[src/rtl/pipe_mux_pkg.sv]
// Shared types and helpers for the pipe_mux word selector and its skid buffer.
// The buffer entry type is a macro because packages cannot take parameters.

`ifndef PIPE_MUX_PKG_SV
`define PIPE_MUX_PKG_SV

package pipe_mux_pkg;

  // Selector width for an n-way choice; a 1-way choice still needs one wire.
  function automatic int sel_w(input int n);
    return (n > 1) ? $clog2(n) : 1;
  endfunction

  // Occupancy of the 2-entry skid buffer.
  typedef enum logic [1:0] {
    FILL_EMPTY = 2'd0,
    FILL_ONE   = 2'd1,
    FILL_FULL  = 2'd2
  } fill_e;

endpackage

`define PIPE_MUX_ENTRY_T(W) struct packed { logic err; logic [(W)-1:0] data; }

`endif

[src/rtl/pipe_mux_skid.sv]
// Two-entry valid/ready skid buffer, generic in payload width.
// in_ready depends only on registered occupancy (and reset), never on out_ready.

module pipe_mux_skid
  import pipe_mux_pkg::*;
#(
  parameter int W = 9
) (
  input  logic         clk,
  input  logic         rst_n,
  input  logic [W-1:0] in_data,
  input  logic         in_valid,
  output logic         in_ready,
  output logic [W-1:0] out_data,
  output logic         out_valid,
  input  logic         out_ready
);

  fill_e        state_q, state_d;
  logic [W-1:0] head_q, head_d;
  logic [W-1:0] tail_q, tail_d;
  logic         push, pop;

  assign in_ready  = (state_q != FILL_FULL) && rst_n;
  assign out_valid = (state_q != FILL_EMPTY);
  assign out_data  = head_q;

  assign push = in_valid && in_ready;
  assign pop  = out_valid && out_ready;

  always_comb begin
    // NOTE: every variable gets a default before the case, so no path leaves it unassigned (no latch).
    state_d = state_q;
    head_d  = head_q;
    tail_d  = tail_q;
    case (state_q)
      FILL_EMPTY: begin
        if (push) begin
          head_d  = in_data;
          state_d = FILL_ONE;
        end
      end
      FILL_ONE: begin
        if (push && pop) begin
          head_d = in_data;
        end else if (push) begin
          tail_d  = in_data;
          state_d = FILL_FULL;
        end else if (pop) begin
          state_d = FILL_EMPTY;
        end
      end
      FILL_FULL: begin
        if (pop) begin
          head_d  = tail_q;
          state_d = FILL_ONE;
        end
      end
      default: state_d = FILL_EMPTY;
    endcase
  end

  always_ff @(posedge clk) begin
    // NOTE: sequential state uses non-blocking assignments so every register samples pre-edge values.
    if (!rst_n) begin
      state_q <= FILL_EMPTY;
      head_q  <= '0;
    end else begin
      state_q <= state_d;
      head_q  <= head_d;
    end
  end

  // NOTE: the second slot is not reset; it is only read when occupancy is FULL, after a write.
  always_ff @(posedge clk) begin
    tail_q <= tail_d;
  end

endmodule

[src/rtl/pipe_mux.sv]
// Registered N_IN-way word selector feeding a 2-entry skid buffer, with out-of-range flagging.
// Optional saturating error counter (ports err_cnt/err_clr) when PIPE_MUX_ERR_CNT_EN is defined.

module pipe_mux
  import pipe_mux_pkg::*;
#(
  parameter  int N_IN  = 5,
  parameter  int WIDTH = 8,
  parameter  int CNT_W = 8,
  localparam int SEL_W = sel_w(N_IN)
) (
  input  logic                  clk,
  input  logic                  rst_n,
  input  logic [N_IN*WIDTH-1:0] in_data,
  input  logic [SEL_W-1:0]      in_sel,
  input  logic                  in_valid,
  output logic                  in_ready,
  output logic [WIDTH-1:0]      out_data,
  output logic                  out_err,
  output logic                  out_valid,
  input  logic                  out_ready
`ifdef PIPE_MUX_ERR_CNT_EN
  ,
  output logic [CNT_W-1:0]      err_cnt,
  input  logic                  err_clr
`endif
);

  typedef `PIPE_MUX_ENTRY_T(WIDTH) entry_t;
  localparam int ENTRY_W = $bits(entry_t);

  if (N_IN < 2) begin : g_bad_n_in
    $error("pipe_mux: N_IN must be >= 2");
  end
  if (WIDTH < 1) begin : g_bad_width
    $error("pipe_mux: WIDTH must be >= 1");
  end
  if (CNT_W < 1) begin : g_bad_cnt_w
    $error("pipe_mux: CNT_W must be >= 1");
  end

  entry_t in_entry;
  entry_t out_entry;

  // Unmatched selector codes (only when N_IN is not a power of two) yield a zero word with err set.
  always_comb begin
    in_entry.data = '0;
    in_entry.err  = 1'b1;
    for (int i = 0; i < N_IN; i++) begin
      if (in_sel == SEL_W'(i)) begin
        in_entry.data = in_data[i*WIDTH +: WIDTH];
        in_entry.err  = 1'b0;
      end
    end
  end

  pipe_mux_skid #(
    .W (ENTRY_W)
  ) u_skid (
    .clk       (clk),
    .rst_n     (rst_n),
    .in_data   (in_entry),
    .in_valid  (in_valid),
    .in_ready  (in_ready),
    .out_data  (out_entry),
    .out_valid (out_valid),
    .out_ready (out_ready)
  );

  assign out_data = out_entry.data;
  assign out_err  = out_entry.err;

`ifdef PIPE_MUX_ERR_CNT_EN
  logic push_err;

  assign push_err = in_valid && in_ready && in_entry.err;

  // Clear takes priority over a simultaneous erroneous push; the count saturates at all-ones.
  always_ff @(posedge clk) begin
    if (!rst_n) begin
      err_cnt <= '0;
    end else if (err_clr) begin
      err_cnt <= '0;
    end else if (push_err && (err_cnt != '1)) begin
      err_cnt <= err_cnt + 1'b1;
    end
  end
`endif

endmodule

[config.mk]
export PLATFORM = asap7
export DESIGN_NAME = pipe_mux
export DESIGN_NICKNAME = d
export VERILOG_FILES = /design/src/rtl/pipe_mux_pkg.sv /design/src/rtl/pipe_mux_skid.sv /design/src/rtl/pipe_mux.sv
export SDC_FILE = /design/constraint.sdc
export NUM_CORES = 1
export LEC_CHECK = 0
export BUFFER_PORTS_ARGS = -buffer_cell BUFx2_ASAP7_75t_R
export CORE_MARGIN = 0.75
export CORE_UTILIZATION = 54
export CORNER = WC
export CTS_CLUSTER_DIAMETER = 5
export CTS_CLUSTER_SIZE = 12
export DETAILED_ROUTE_END_ITERATION = 8
export PLACE_DENSITY = 0.87
export SLEW_MARGIN = 10
export SYNTH_ARGS = -nofsm -noshare
export SYNTH_HDL_FRONTEND = slang
export SYNTH_SLANG_ARGS = --single-unit
[constraint.sdc]
# times in ps, capacitances in fF
create_clock -name clk -period 490 [get_ports clk]
set_input_delay 73.5 -clock clk [delete_from_list [all_inputs] [get_ports clk]]
set_output_delay 73.5 -clock clk [all_outputs]
set_load 10 [all_outputs]
# Yosys cells after proc, flatten, opt, wreduce, memory -nomap -nowiden

Cells that the tools add are included.

Flip-flop bits (word level): 20
ROM bits: 0
Input port bits: 47
Memories kept: 0
Output and inout port bits: 11
Bits in latches: 0
RAM bits: 0
Word-level logic and storage cells: 42

$add $sub $neg: 0
Bitwise gates (word level): 1
Multipliers: 0
Shift operators: 0
Order comparisons: 0
Div/mod/pow operators: 0
Eq/ne operators: 12
Reduce and logical (&&, ||, !) cells: 11
Mux-type cells: 15

Operators by type and width:

| operator                                              | number |
|---|---|
| two-way mux 9 bit                                     | 8 |
| case mux 9 bit (3 select lines)                       | 1 |
| two-way mux 2 bit                                     | 5 |
| AND reduction 4 bit                                   | 2 |
| == test 3 x 2 -> 1 bit, second input constant         | 2 |
| inequality test 2 x 1 -> 1 bit, second input constant | 3 |
| case mux 2 bit (3 select lines)                       | 1 |
| logical AND 1 bit                                     | 4 |
| inequality test 2 bit, second input constant          | 2 |
| == test 3 x 1 -> 1 bit, second input constant         | 1 |
| == test 3 bit, second input constant                  | 1 |
| logical NOT 3 bit                                     | 1 |
| inequality test 3 x 1 -> 1 bit, second input constant | 1 |
| AND reduction 3 bit                                   | 1 |
| nonzero test 3 bit                                    | 1 |
| == test 2 x 1 -> 1 bit, second input constant         | 1 |
| == test 2 bit, second input constant                  | 1 |
| logical NOT 2 bit                                     | 1 |
| nonzero test 2 bit                                    | 1 |
| NOT 1 bit                                             | 1 |

# Depth between registers and ports, before layout

Gate-level depths: netlist of run 1.

Depth after elaboration: 8
Mapped depth: 7

# Hierarchy

From an unflattened synthesis of run 1, not the netlist that was laid out.

Cells, all modules: 185
Area, all modules: 21.170 sq um

By module, submodules not included:

| module        | sequential area each (sq um) | area an instance (sq um) | instances | cells each |
|---|---|---|---|---|
| pipe_mux_skid | 5.832                        | 15.484                   | 1         | 127 |
| pipe_mux      | 0.000                        | 5.686                    | 1         | 58 |

# Worst setup path after synthesis of run 1

OpenSTA, ideal clock, no wires.

Path type: register to register
Start point: register u_skid.state_q[1]
End point: register u_skid.state_q[1]
Cell stages (with the launch flop): 8
Path buffers: 2
Setup time: 27.6 ps
Path slack: 149.8 ps
Clock period less this slack: 340.2 ps
Data arrival time: 312.6 ps
Required time: 462.4 ps
Path through: DFFHQNx1 -> AND3x1 -> INVx1 -> OR3x1 -> BUFx6f -> BUFx12f -> OAI21x1 -> AND2x4

Cells in the longest elaborated chain, start to end: 6
Elaborated cells on any way between the ends: 17
Classes of those cells: eq/ne: 7; mux: 3; reduce/logical: 7

RTL lines:

| element                                                                | line                                     | source |
|---|---|---|
| from (decl)                                                            | pipe_mux_skid.sv:19                      | `fill_e state_q, state_d;` |
| from (signal assigned)                                                 | pipe_mux_skid.sv:69                      | `state_q <= state_d;` |
| inequality test 2 bit                                                  | pipe_mux_skid.sv:24                      | `assign in_ready = (state_q != FILL_FULL) && rst_n;` |
| logical AND 1 bit                                                      | pipe_mux_skid.sv:24                      |  |
| logical AND 1 bit                                                      | pipe_mux_skid.sv:28                      | `assign push = in_valid && in_ready;` |
| two-way mux 2 bit or logical AND 1 bit (tied branches)                 | pipe_mux_skid.sv:46, pipe_mux_skid.sv:44 |  |
| two-way mux 2 bit or inequality test 2 bit (tied branches)             | n/a                                      |  |
| case mux 2 bit (3 select lines) or AND reduction 4 bit (tied branches) | n/a                                      |  |

Parallel ways exist; a longest one is shown, timed or not. The select of a mux whose other input is x is not followed.
A chain may end at the register's enable or synchronous reset.

# Worst setup path in the final report of run 1

Start point: register u_skid.state_q[1]
End point: output port in_ready

Cells in the longest elaborated chain, start to end: 2

RTL lines:

| element               | line                | source |
|---|---|---|
| inequality test 2 bit | pipe_mux_skid.sv:24 |  |
| logical AND 1 bit     | pipe_mux_skid.sv:24 |  |
| to (decl)             | pipe_mux.sv:17      | `output logic in_ready,` |

No other way between the ends.

==> results of run 1 <==
[report_power, final]
group,internal (mW),switching [mW]
combinational,0.0229,0.0208
clock,0.00497,0.0104
sequential,0.0490,0.00433
[routing by layer]
metal	vias to the layer above	part of all wire (%)	global-route usage, %	routed length, um
M6	0	0	0	0
M3	123	43	15.4	152
M7	-	0	0	0
M4	19	15	4.72	52
M1	699	-	-	-
M2	787	39	18.6	138
M5	0	3.9	3.43	14
[kinds of logic after synthesis]
group / synth area share, %
and+or+nand+nor: 23.2
DFF: 30.0
AOI/OAI and AO/OA: 34.7
buffers and inverters: 12.1
[worst max-delay path: cells and delay by family (launching register included)]
family        cells  cell delay, ps
flops             1             105
simple gates      2              85
buf+inv           2              98
[registers in the layout, indices dropped and copies added, names as in the netlist]
register and cells:
u_skid.state_q 2, u_skid.out_data 9, u_skid.tail_q 9
[synthesized netlist by cell type (all sizes together)]
cell type and n:
DFFHQN 20, BUF 10, NOR2 1, INV 25, AND2 14, NAND2 13, OR3 11, AO22 5
OA211 9, AO21 21, AOI21 1, AO32 8, OA21 20, OR2 1, OAI21 1, AND3 11
[area by class of cell]
class / count / area [um^2] / share of cell area (%)
clock buffer: 3 / 0.219 / 0.911
timing repair buffer: 59 / 4.30 / 17.9
sequential: 20 / 5.83 / 24.3
tap: 44 / 1.28 / 5.34
inverter: 25 / 1.11 / 4.61
multi-input combinational: 116 / 11.3 / 46.9
[worst paths after layout]
kind | startpoint | to | slack [ps] | depth (start not counted)
worst min-delay path | out_ready | u_skid.state_q[1]$_SDFFE_PN0P_ | 59 | 3
worst max register to register | u_skid.state_q[1]$_SDFFE_PN0P_ | u_skid.tail_q[4]$_DFFE_PP_ | 87 | 5
worst min register to register | u_skid.tail_q[7]$_DFFE_PP_ | u_skid.tail_q[7]$_DFFE_PP_ | 97 | 2
worst max-delay path | u_skid.state_q[1]$_SDFFE_PN0P_ | in_ready | 61 | 4
[cell usage in the layout, fill, tap and decap left out, types with 5 or more instances in the layout]
master | synthesis | final
AO32x1 | 8 | 8
OA21x2 | 20 | 20
OA211x2 | 9 | 9
NAND2x1 | 13 | 13
INVx1 | 24 | 24
BUFx2 | 3 | 62
DFFHQNx1 | 20 | 20
AO21x1 | 21 | 21
AND3x1 | 11 | 11
AND2x2 | 13 | 13
OR3x1 | 11 | 11
AO22x1 | 5 | 5
==> results by group, run 1 <==
Flow run
  – Max_cap viols: 0

Place
  – HPWL after detailed placement: 304 um
  – Placed insts: 264
  – IO buf count: 57
  – Dpl ws: 91.6 ps
  – Final Wtd Congestion: 0.510
  – Placed Instance Area: 23.8 um^2

Worst hold path
  – HP Class: primary input to flip-flop

Critical path
  – CP max stage cell: DFFHQNx1
  – CP peak stage delay: 105 ps
  – Crit start category: flip-flop
  – Cell Chain, Critical Path: INVx1 > NAND2x1 > AND2x2 > BUFx2
  – Worst Path Arrival: 355 ps
  – WS Path Type: flip-flop to primary output
  – Critical path capture point type: primary output
  – Critical-path maximum fanout: 5
  – Worst Path Required: 417 ps

Clock tree
  – Skew-Pair Late Insertion Delay: 66 ps
  – Clk sinks: 20
  – CTS root buffer: BUFx2
  – CTS Hold Bufs: 0
  – Number of CTS-inserted buffers: 3
  – CTS tree: done
  – Max clock buf depth: 2
  – Clock-pin slew on the worst setup and hold paths: 48 ps
  – Gates resized, CTS repair: 0
  – Post-CTS setup buffers: 0
  – CTS H-Tree Depth: 1

Timing
  – Worst rel slew slack: 31.9%
  – Final setup fails: 0
  – Slew Viols, Final: 0
  – Setup TNS: 0 ps
  – Worst Max-Slew Pin Slew: 218 ps
  – Unrepaired setup endpoints after global routing: no
  – Crit path setup slack, layout: 61.4 ps
  – Peak Freq: 2.33 GHz
  – Fin Clk Skew: 5.15 ps
  – Tmin final: 429 ps
  – Final period util: 87.5%
  – Fin Hold WS: 59.2 ps
  – Hold Fails Final Rpt: 0

Synthesis
  – Post-synth top area share: 30.0%
  – Largest area contributor in the netlist: DFFHQNx1
  – Syn avg cell area: 0.114 um^2
  – Synthesis Warnings: 1
  – Yosys cell types: 21
  – Flop and latch count out of synthesis: 20
  – Net count after synthesis: 218
  – Sequential area share after synthesis: 30.0%
  – Gate count after technology mapping: 171
  – Main area contributors after synthesis: DFFHQNx1 30%, OA21x2 10%, AO21x1 9.4%, AND2x2 5.8%, NAND2x1 5.8%
  – Mapped Area: 19.5 um^2

Detailed routing
  – Vias post-DR: 1628
  – Final wirelength: 357 um
  – Drt pass-1 iters: 4
  – Via-to-Cell Ratio: 6.10
  – # DRC: 0
  – Final antenna-violating net count: 0
  – Average wire per standard cell: 1.34 um
  – Number of DRC markers in iteration 0: 20

Final layout
  – Fillers: 202
  – Post-route design area: 24.0 um^2
  – Fraction of final layout cells sized beyond drive strength 1: 48.0%
  – # diodes: 0
  – Fin cells: 267
  – Post-layout util: 67.4%
  – Area grow syn2layout: 23.5%
  – Nets: 272

Global routing
  – Gr usage total: 8.59%
  – Grt ovf: 0
  – First-pass GRT wire length: 642 um
  – Largest net degree at the start of global routing: 18
  – Vias in the first global route: 1624

Power and ir drop
  – Pwr Total: 0.113 mW
  – Pwr Density: 4690 nW/um^2
  – LEAKAGE: 270 nW
  – Maximum vdd drop: 1.41 mV

Floorplan
  – Row cnt: 22
  – Initial Utilization: 54.6%
  – DIE HEIGHT: 7.50 um
  – IO Count: 58
  – Core area: 35.6 um^2
  – Die footprint: 56.3 um^2
  – Die width: 7.50 um

Outcome
  – Status: finished, final reports clean
(Power assumes the default switching activity.)
==> run 2, diff against run 1 <==
--- a/config.mk
+++ b/config.mk
@@ -12,6 +12,7 @@
 export CTS_CLUSTER_DIAMETER = 5
 export CTS_CLUSTER_SIZE = 12
 export DETAILED_ROUTE_END_ITERATION = 8
+export HOLD_SLACK_MARGIN = 2.0
 export PLACE_DENSITY = 0.87
 export SLEW_MARGIN = 10
 export SYNTH_ARGS = -nofsm -noshare
==> constraint.sdc (replaced) <==
# times in ps, capacitances in fF
create_clock -name clk -period 490 [get_ports clk]
set_input_delay 122.5 -clock clk [delete_from_list [all_inputs] [get_ports clk]]
set_output_delay 122.5 -clock clk [all_outputs]
set_load 10 [all_outputs]
==> run 2 against run 1 <==
Compared with the run above: core utilization rose by 0.78 points; worst hold slack improved by 39 ps; setup slack got worse by 29 ps; via count fell by 0.18%; count of clock-buffer cells in the layout rose by 1; power rose by 4.2%; final cell count rose by 1.1%; fmax fell by 6.4%; clock skew rose by 1.3 ps; sequential share of layout area fell by 0.28 points.
==> results by group, run 2 (synthesis gave the netlist of run 1 again) <==
Clock tree
  – CTS tree: done
  – Gates resized, CTS repair: 0 (unchanged)
  – Skew-Pair Late Insertion Delay: 69 ps (+3 ps)
  – Clk sinks: 20 (unchanged)
  – CTS root buffer: BUFx2
  – Number of CTS-inserted buffers: 3 (unchanged)
  – Max clock buf depth: 2 (unchanged)
  – CTS H-Tree Depth: 1 (unchanged)
  – Clock-pin slew on the worst setup and hold paths: 54 ps (+6 ps)

Final layout
  – Fin cells: 270 (+1.1%)
  – Fraction of final layout cells sized beyond drive strength 1: 48.7% (+0.69 points)
  – Post-route design area: 24.3 um^2 (+1.2%)
  – Area grow syn2layout: 24.9%
  – Fillers: 220 (+8.9%)
  – Post-layout util: 68.2% (+0.78 points)
  – Most frequent cells in the layout: 63 x BUFx2, 24 x INVx1, 21 x AO21x1
  – Multi-input gate area in the final layout: 11.3 um^2 (unchanged)
  – # diodes: 0 (unchanged)
  – Register area: 5.83 um^2 (unchanged)
  – Commonest non-fill, non-tap cell in the layout: BUFx2
  – Nets: 274 (+0.74%)

Power and ir drop
  – LEAKAGE: 275 nW (+1.9%)
  – Pwr Density: 4840 nW/um^2 (+3.0%)
  – Maximum vdd drop: 1.81 mV (+28%)
  – Pwr Total: 0.117 mW (+4.2%)

Detailed routing
  – Final wirelength: 378 um (+5.9%)
  – Vias post-DR: 1625 (-0.18%)
  – Number of DRC markers in iteration 0: 47 (+140%)
  – DR WL M3: 170 um (+12%)
  – Final antenna-violating net count: 0 (unchanged)
  – Via-to-Cell Ratio: 6.02 (-1.3%)
  – M2 WL: 150 um (+8.7%)
  – Average wire per standard cell: 1.40 um (+4.7%)
  – # DRC: 0 (unchanged)
  – M4 wire length: 45 um (-13%)
  – Drt pass-1 iters: 2 (-2)

Place
  – HPWL after detailed placement: 313 um (+3.2%)
  – Final Wtd Congestion: 0.504 (-1.3%)
  – IO buf count: 57 (unchanged)
  – Placed Instance Area: 23.9 um^2 (+0.37%)
  – Placed insts: 265 (+0.38%)

Timing
  – Fin Clk Skew: 6.49 ps (+1.33 ps)
  – Setup TNS: 0 ps (unchanged)
  – Worst Max-Slew Pin Slew: 91.4 ps (-127 ps)
  – Worst rel slew slack: 71.4% (+40 points)
  – Slew Viols, Final: 0 (unchanged)
  – Final setup fails: 0 (unchanged)
  – Unrepaired setup endpoints after global routing: no
  – Peak Freq: 2.18 GHz (-6.4%)
  – Tmin final: 458 ps (+29.1 ps)
  – Final period util: 93.4% (+5.9 points)
  – Hold Fails Final Rpt: 0 (unchanged)

Floorplan
  – DIE HEIGHT: 7.50 um (unchanged)
  – Row cnt: 22 (unchanged)
  – Die width: 7.50 um (unchanged)
  – Initial Utilization: 54.6% (unchanged)
  – Core area: 35.6 um^2 (unchanged)
  – Die footprint: 56.3 um^2 (unchanged)
  – IO Count: 58 (unchanged)

Critical path
  – FF-to-FF Start: u_skid.state_q[1]$_SDFFE_PN0P_
  – Critical Path Start: u_skid.state_q[1]$_SDFFE_PN0P_
  – Worst Setup EP: in_ready
  – Critical path capture point type: primary output
  – R2R depth: 7 (+2)
  – WS Path Type: flip-flop to primary output
  – Worst Path Required: 368 ps (-49 ps)
  – R2r setup slk: 115 ps (+28 ps)
  – Worst Path Arrival: 335 ps (-20 ps)
  – Critical-path maximum fanout: 5 (unchanged)
  – Crit start category: flip-flop
  – FF-to-FF End: u_skid.tail_q[0]$_DFFE_PP_

Global routing
  – Vias in the first global route: 1622 (-0.12%)
  – Largest net degree at the start of global routing: 20 (+2)
  – First-pass GRT wire length: 650 um (+1.2%)
  – Grt ovf: 0 (unchanged)
  – Gr usage total: 8.74% (+0.14 points)

Worst hold path
  – HP Class: flip-flop to flip-flop

Outcome
  – Status: finished, final reports clean

Flow run
  – Max_cap viols: 0 (unchanged)
## run 2: cell count changes in the layout (fill, tap and decap cells not counted), sizes merged
cell / before / now
BUF: 62 / 65
## run 2: critical path, cell delays in order, from the launching register on
cell and delay, ps:
DFFHQNx1 91, INVx1 34, NAND2x1 43, AND2x2 41
BUFx2 56
## run 2: layout make-up
cell class | instances | share of cell area, %
Clock buffer | 4 | 1.38
Inverter | 25 | 4.56
Multi-Input combinational cell | 116 | 46.4
Sequential cell | 20 | 24.0
Tap cell | 44 | 5.28
Timing Repair Buffer | 61 | 18.4
## run 2: routing by layer
metal / GRT usage [%] / share of wire (%) / vias to the layer above
M2: 18.2 / 40 / 805
M5: 2.89 / 3.2 / 0
M6: 0 / 0 / 0
M4: 4.57 / 12 / 18
M1: - / - / 704
M7: 0 / 0 / -
M3: 16.9 / 45 / 98
## run 2: repair_timing
action,4_1_cts,5_1_grt
hold buffers,0,0
setup endpoints to repair,0,1
setup buffers,0,1
## run 2: report_power, final
group          internal [mW]  total, mW  switching [mW]
registers             0.0490     0.0532         0.00418
logic                 0.0231     0.0447          0.0214
clock network        0.00782     0.0195          0.0117
## run 2: worst min path at each step
stage | startpoint | to | cells past startpoint
global placement | u_skid.tail_q[1]$_DFFE_PP_ | u_skid.tail_q[1]$_DFFE_PP_ | 2
finish | u_skid.tail_q[3]$_DFFE_PP_ | u_skid.tail_q[3]$_DFFE_PP_ | 2
global route | u_skid.tail_q[3]$_DFFE_PP_ | u_skid.tail_q[3]$_DFFE_PP_ | 2
CTS | u_skid.tail_q[3]$_DFFE_PP_ | u_skid.tail_q[3]$_DFFE_PP_ | 2
detailed placement | u_skid.tail_q[3]$_DFFE_PP_ | u_skid.tail_q[3]$_DFFE_PP_ | 2
floorplan | u_skid.tail_q[0]$_DFFE_PP_ | u_skid.tail_q[0]$_DFFE_PP_ | 2
## run 2: per-stage QoR
step	setup slack (ps)	hold WS (ps)
after detailed placement	57.1	97.5
final	32.3	97.9
after global placement	62.3	98.0
after global routing	19.7	101
after CTS	1.56	97.7
after floorplan	128	95.5
==> run 3, diff against run 2 <==
--- a/config.mk
+++ b/config.mk
@@ -6,7 +6,6 @@
 export NUM_CORES = 1
 export LEC_CHECK = 0
 export BUFFER_PORTS_ARGS = -buffer_cell BUFx2_ASAP7_75t_R
-export CORE_MARGIN = 0.75
 export CORE_UTILIZATION = 54
 export CORNER = WC
 export CTS_CLUSTER_DIAMETER = 5
@@ -14,6 +13,7 @@
 export DETAILED_ROUTE_END_ITERATION = 8
 export HOLD_SLACK_MARGIN = 2.0
 export PLACE_DENSITY = 0.87
+export SKIP_LAST_GASP = 1
 export SLEW_MARGIN = 10
 export SYNTH_ARGS = -nofsm -noshare
 export SYNTH_HDL_FRONTEND = slang
==> run 3 against run 2 <==
Compared with the run above: fmax shrank 4.1%; final cell count fell by 1.5%; non-clock buffer count down 2; clock power down 9.7%; sequential power rose by 0.8%; register-to-register slack lost 27 ps; critical path depth down 1; setup slack lost 20 ps; first-iteration DRC count up 30%; flip-flop and latch count is the same; routed wire length is 4.0% higher; combinational power shrank 1%; highest routed layer unchanged.
==> results by group, run 3 (synthesis gave the netlist of run 1 again) <==
Power and ir drop
  – LEAKAGE: 272 nW (-1.0%)
  – Maximum vdd drop: 1.60 mV (-12%)
  – Pwr Density: 4800 nW/um^2 (-0.76%)

Global routing
  – Gr usage total: 7.65% (-1.1 points)
  – Vias in the first global route: 1598 (-1.5%)
  – Grt ovf: 0 (unchanged)
  – First-pass GRT wire length: 660 um (+1.5%)
  – Largest net degree at the start of global routing: 20 (unchanged)

Clock tree
  – CTS H-Tree Depth: 1 (unchanged)
  – Number of CTS-inserted buffers: 3 (unchanged)
  – CTS tree: done
  – Clock-pin slew on the worst setup and hold paths: 55 ps (about the same)
  – CTS Hold Bufs: 0 (unchanged)
  – CTS root buffer: BUFx2
  – Skew-Pair Late Insertion Delay: 70 ps (about the same)
  – Clk sinks: 20 (unchanged)
  – Max clock buf depth: 2 (unchanged)

Critical path
  – Instance count on the critical path: 3 (-1)
  – CP peak stage delay: 130 ps (+39 ps)
  – Critical Path Start: u_skid.state_q[0]$_SDFFE_PN0P_
  – Worst Path Arrival: 355 ps (+20 ps)
  – Worst Setup EP: in_ready
  – Cell Chain, Critical Path: NAND2x1 > AND2x2 > BUFx2
  – WS Path Type: flip-flop to primary output
  – FF-to-FF End: u_skid.tail_q[7]$_DFFE_PP_
  – R2r setup slk: 88 ps (-27 ps)
  – CP max stage cell: DFFHQNx2
  – Largest delay share family, worst path: flip-flops
  – Crit start category: flip-flop
  – FF-to-FF Start: u_skid.state_q[1]$_SDFFE_PN0P_
  – Critical-path maximum fanout: 9 (+4)
  – R2R depth: 7 (unchanged)
  – Critical path capture point type: primary output
  – Worst Path Required: 368 ps (about the same)
  – Bufs and invs on worst path: 1 (-1)

Floorplan
  – Row cnt: 21 (-4.5%)
  – IO Count: 58 (unchanged)
  – Initial Utilization: 57.7% (+3.1 points)
  – DIE HEIGHT: 8.00 um (+6.7%)
  – Die width: 8.00 um (+6.7%)
  – Die footprint: 64.0 um^2 (+14%)
  – Core area: 33.7 um^2 (-5.4%)

Detailed routing
  – Final wirelength: 393 um (+4.0%)
  – # DRC: 0 (unchanged)
  – Via-to-Cell Ratio: 6.20 (+3.0%)
  – Drt pass-1 iters: 2 (unchanged)
  – Average wire per standard cell: 1.48 um (+5.5%)
  – Number of DRC markers in iteration 0: 61 (+30%)
  – Vias post-DR: 1649 (+1.5%)
  – Final antenna-violating net count: 0 (unchanged)

Final layout
  – Commonest non-fill, non-tap cell in the layout: BUFx2
  – Area grow syn2layout: 23.6%
  – Register area: 5.85 um^2 (+0.25%)
  – Most frequent cells in the layout: 62 x BUFx2, 24 x INVx1, 21 x AO21x1
  – # diodes: 0 (unchanged)
  – Nets: 272 (-0.73%)
  – Fraction of final layout cells sized beyond drive strength 1: 48.7% (about the same)
  – Multi-input gate area in the final layout: 11.3 um^2 (unchanged)
  – Fillers: 177 (-20%)
  – Post-route design area: 24.0 um^2 (-1.0%)

Place
  – IO buf count: 57 (unchanged)
  – Final Wtd Congestion: 0.520 (+3.2%)
  – Placed Instance Area: 23.7 um^2 (-0.92%)
  – HPWL after detailed placement: 335 um (+6.9%)

Timing
  – Worst Max-Slew Pin Slew: 125 ps (+33.1 ps)
  – Hold Fails Final Rpt: 0 (unchanged)
  – Worst rel slew slack: 61.1% (-10 points)
  – Final period util: 97.4% (+4.0 points)
  – Fin Clk Skew: 6.07 ps (-0.412 ps)
  – Slew Viols, Final: 0 (unchanged)
  – Peak Freq: 2.10 GHz (-4.1%)
  – Final setup fails: 0 (unchanged)
  – Tmin final: 477 ps (+19.6 ps)
  – Setup TNS: 0 ps (unchanged)
  – Unrepaired setup endpoints after global routing: no

Outcome
  – Status: finished, final reports clean

Flow run
  – Max_cap viols: 0 (unchanged)

Worst hold path
  – HP Class: flip-flop to flip-flop
run 3: cell count changes in the layout (fill, tap and decap cells not counted), sizes merged:
cell / before / now
BUF: 65 / 62
INV: 25 / 26
run 3: layout make-up:
class	instances	area share, %
clock buffer	3	0.910
inverter	25	4.61
timing repair buffer	59	17.9
tap	42	5.09
sequential	20	24.3
multi-input combinational	116	46.9
clock inverter	1	0.303
run 3: routing by layer:
layer / vias up / wire, um / track usage, %
M4: 15 / 56 / 4.21
M1: 700 / - / -
M5: 0 / 18 / 3.29
M6: 0 / 0 / 0
M7: - / 0 / 0
M2: 808 / 149 / 16.0
M3: 126 / 168 / 14.2
run 3: what timing repair did:
item	in CTS	in global routing
endpoints found under the setup margin	0	1
setup buffers	0	1
resized for setup	0	1
run 3: power by group:
| part | internal, mW | leakage, nW | total [mW] | switching (mW) |
|---|---|---|---|---|
| Combinational | 0.0229 | 207 | 0.0442 | 0.0211 |
| Clock | 0.00567 | 3.89 | 0.0176 | 0.0119 |
| Sequential | 0.0491 | 60.9 | 0.0536 | 0.00451 |
| Total | 0.0776 | 272 | 0.115 | 0.0375 |
run 3: worst register-to-register path: stages, from the launching register on:
cell and delay (ps):
DFFHQNx1 95, BUFx2 40, AND3x1 47, INVx1 17, OR3x1 44, BUFx2 67, NAND2x1 36, OA21x2 36
run 3: metrics by stage:
stage | instances | hold WS [ps] | utilization (%) | power, mW | worst slack [ps]
after CTS | 265 | 97.1 | 71.1 | 0.116 | 3.49
after global routing | 266 | 100 | 71.4 | 0.119 | 2.11
after global placement | 261 | 98.1 | 70.3 | 0.0983 | 47.0
final | 266 | 97.4 | 71.4 | 0.115 | 12.7
after detailed placement | 261 | 97.3 | 70.3 | 0.0993 | 36.3
after floorplan | 171 | 95.5 | - | 0.0912 | 128
run 3: worst min-delay path by stage:
stage / start / to / slack [ps] / depth (start not counted)
5_1_grt: u_skid.tail_q[7]$_DFFE_PP_ / u_skid.tail_q[7]$_DFFE_PP_ / 100 / 2
6_report: u_skid.tail_q[0]$_DFFE_PP_ / u_skid.tail_q[0]$_DFFE_PP_ / 97 / 2
2_1_floorplan: u_skid.tail_q[0]$_DFFE_PP_ / u_skid.tail_q[0]$_DFFE_PP_ / 95 / 2
3_5_place_dp: u_skid.tail_q[0]$_DFFE_PP_ / u_skid.tail_q[0]$_DFFE_PP_ / 97 / 2
3_3_place_gp: u_skid.tail_q[1]$_DFFE_PP_ / u_skid.tail_q[1]$_DFFE_PP_ / 98 / 2
4_1_cts: u_skid.tail_q[0]$_DFFE_PP_ / u_skid.tail_q[0]$_DFFE_PP_ / 97 / 2
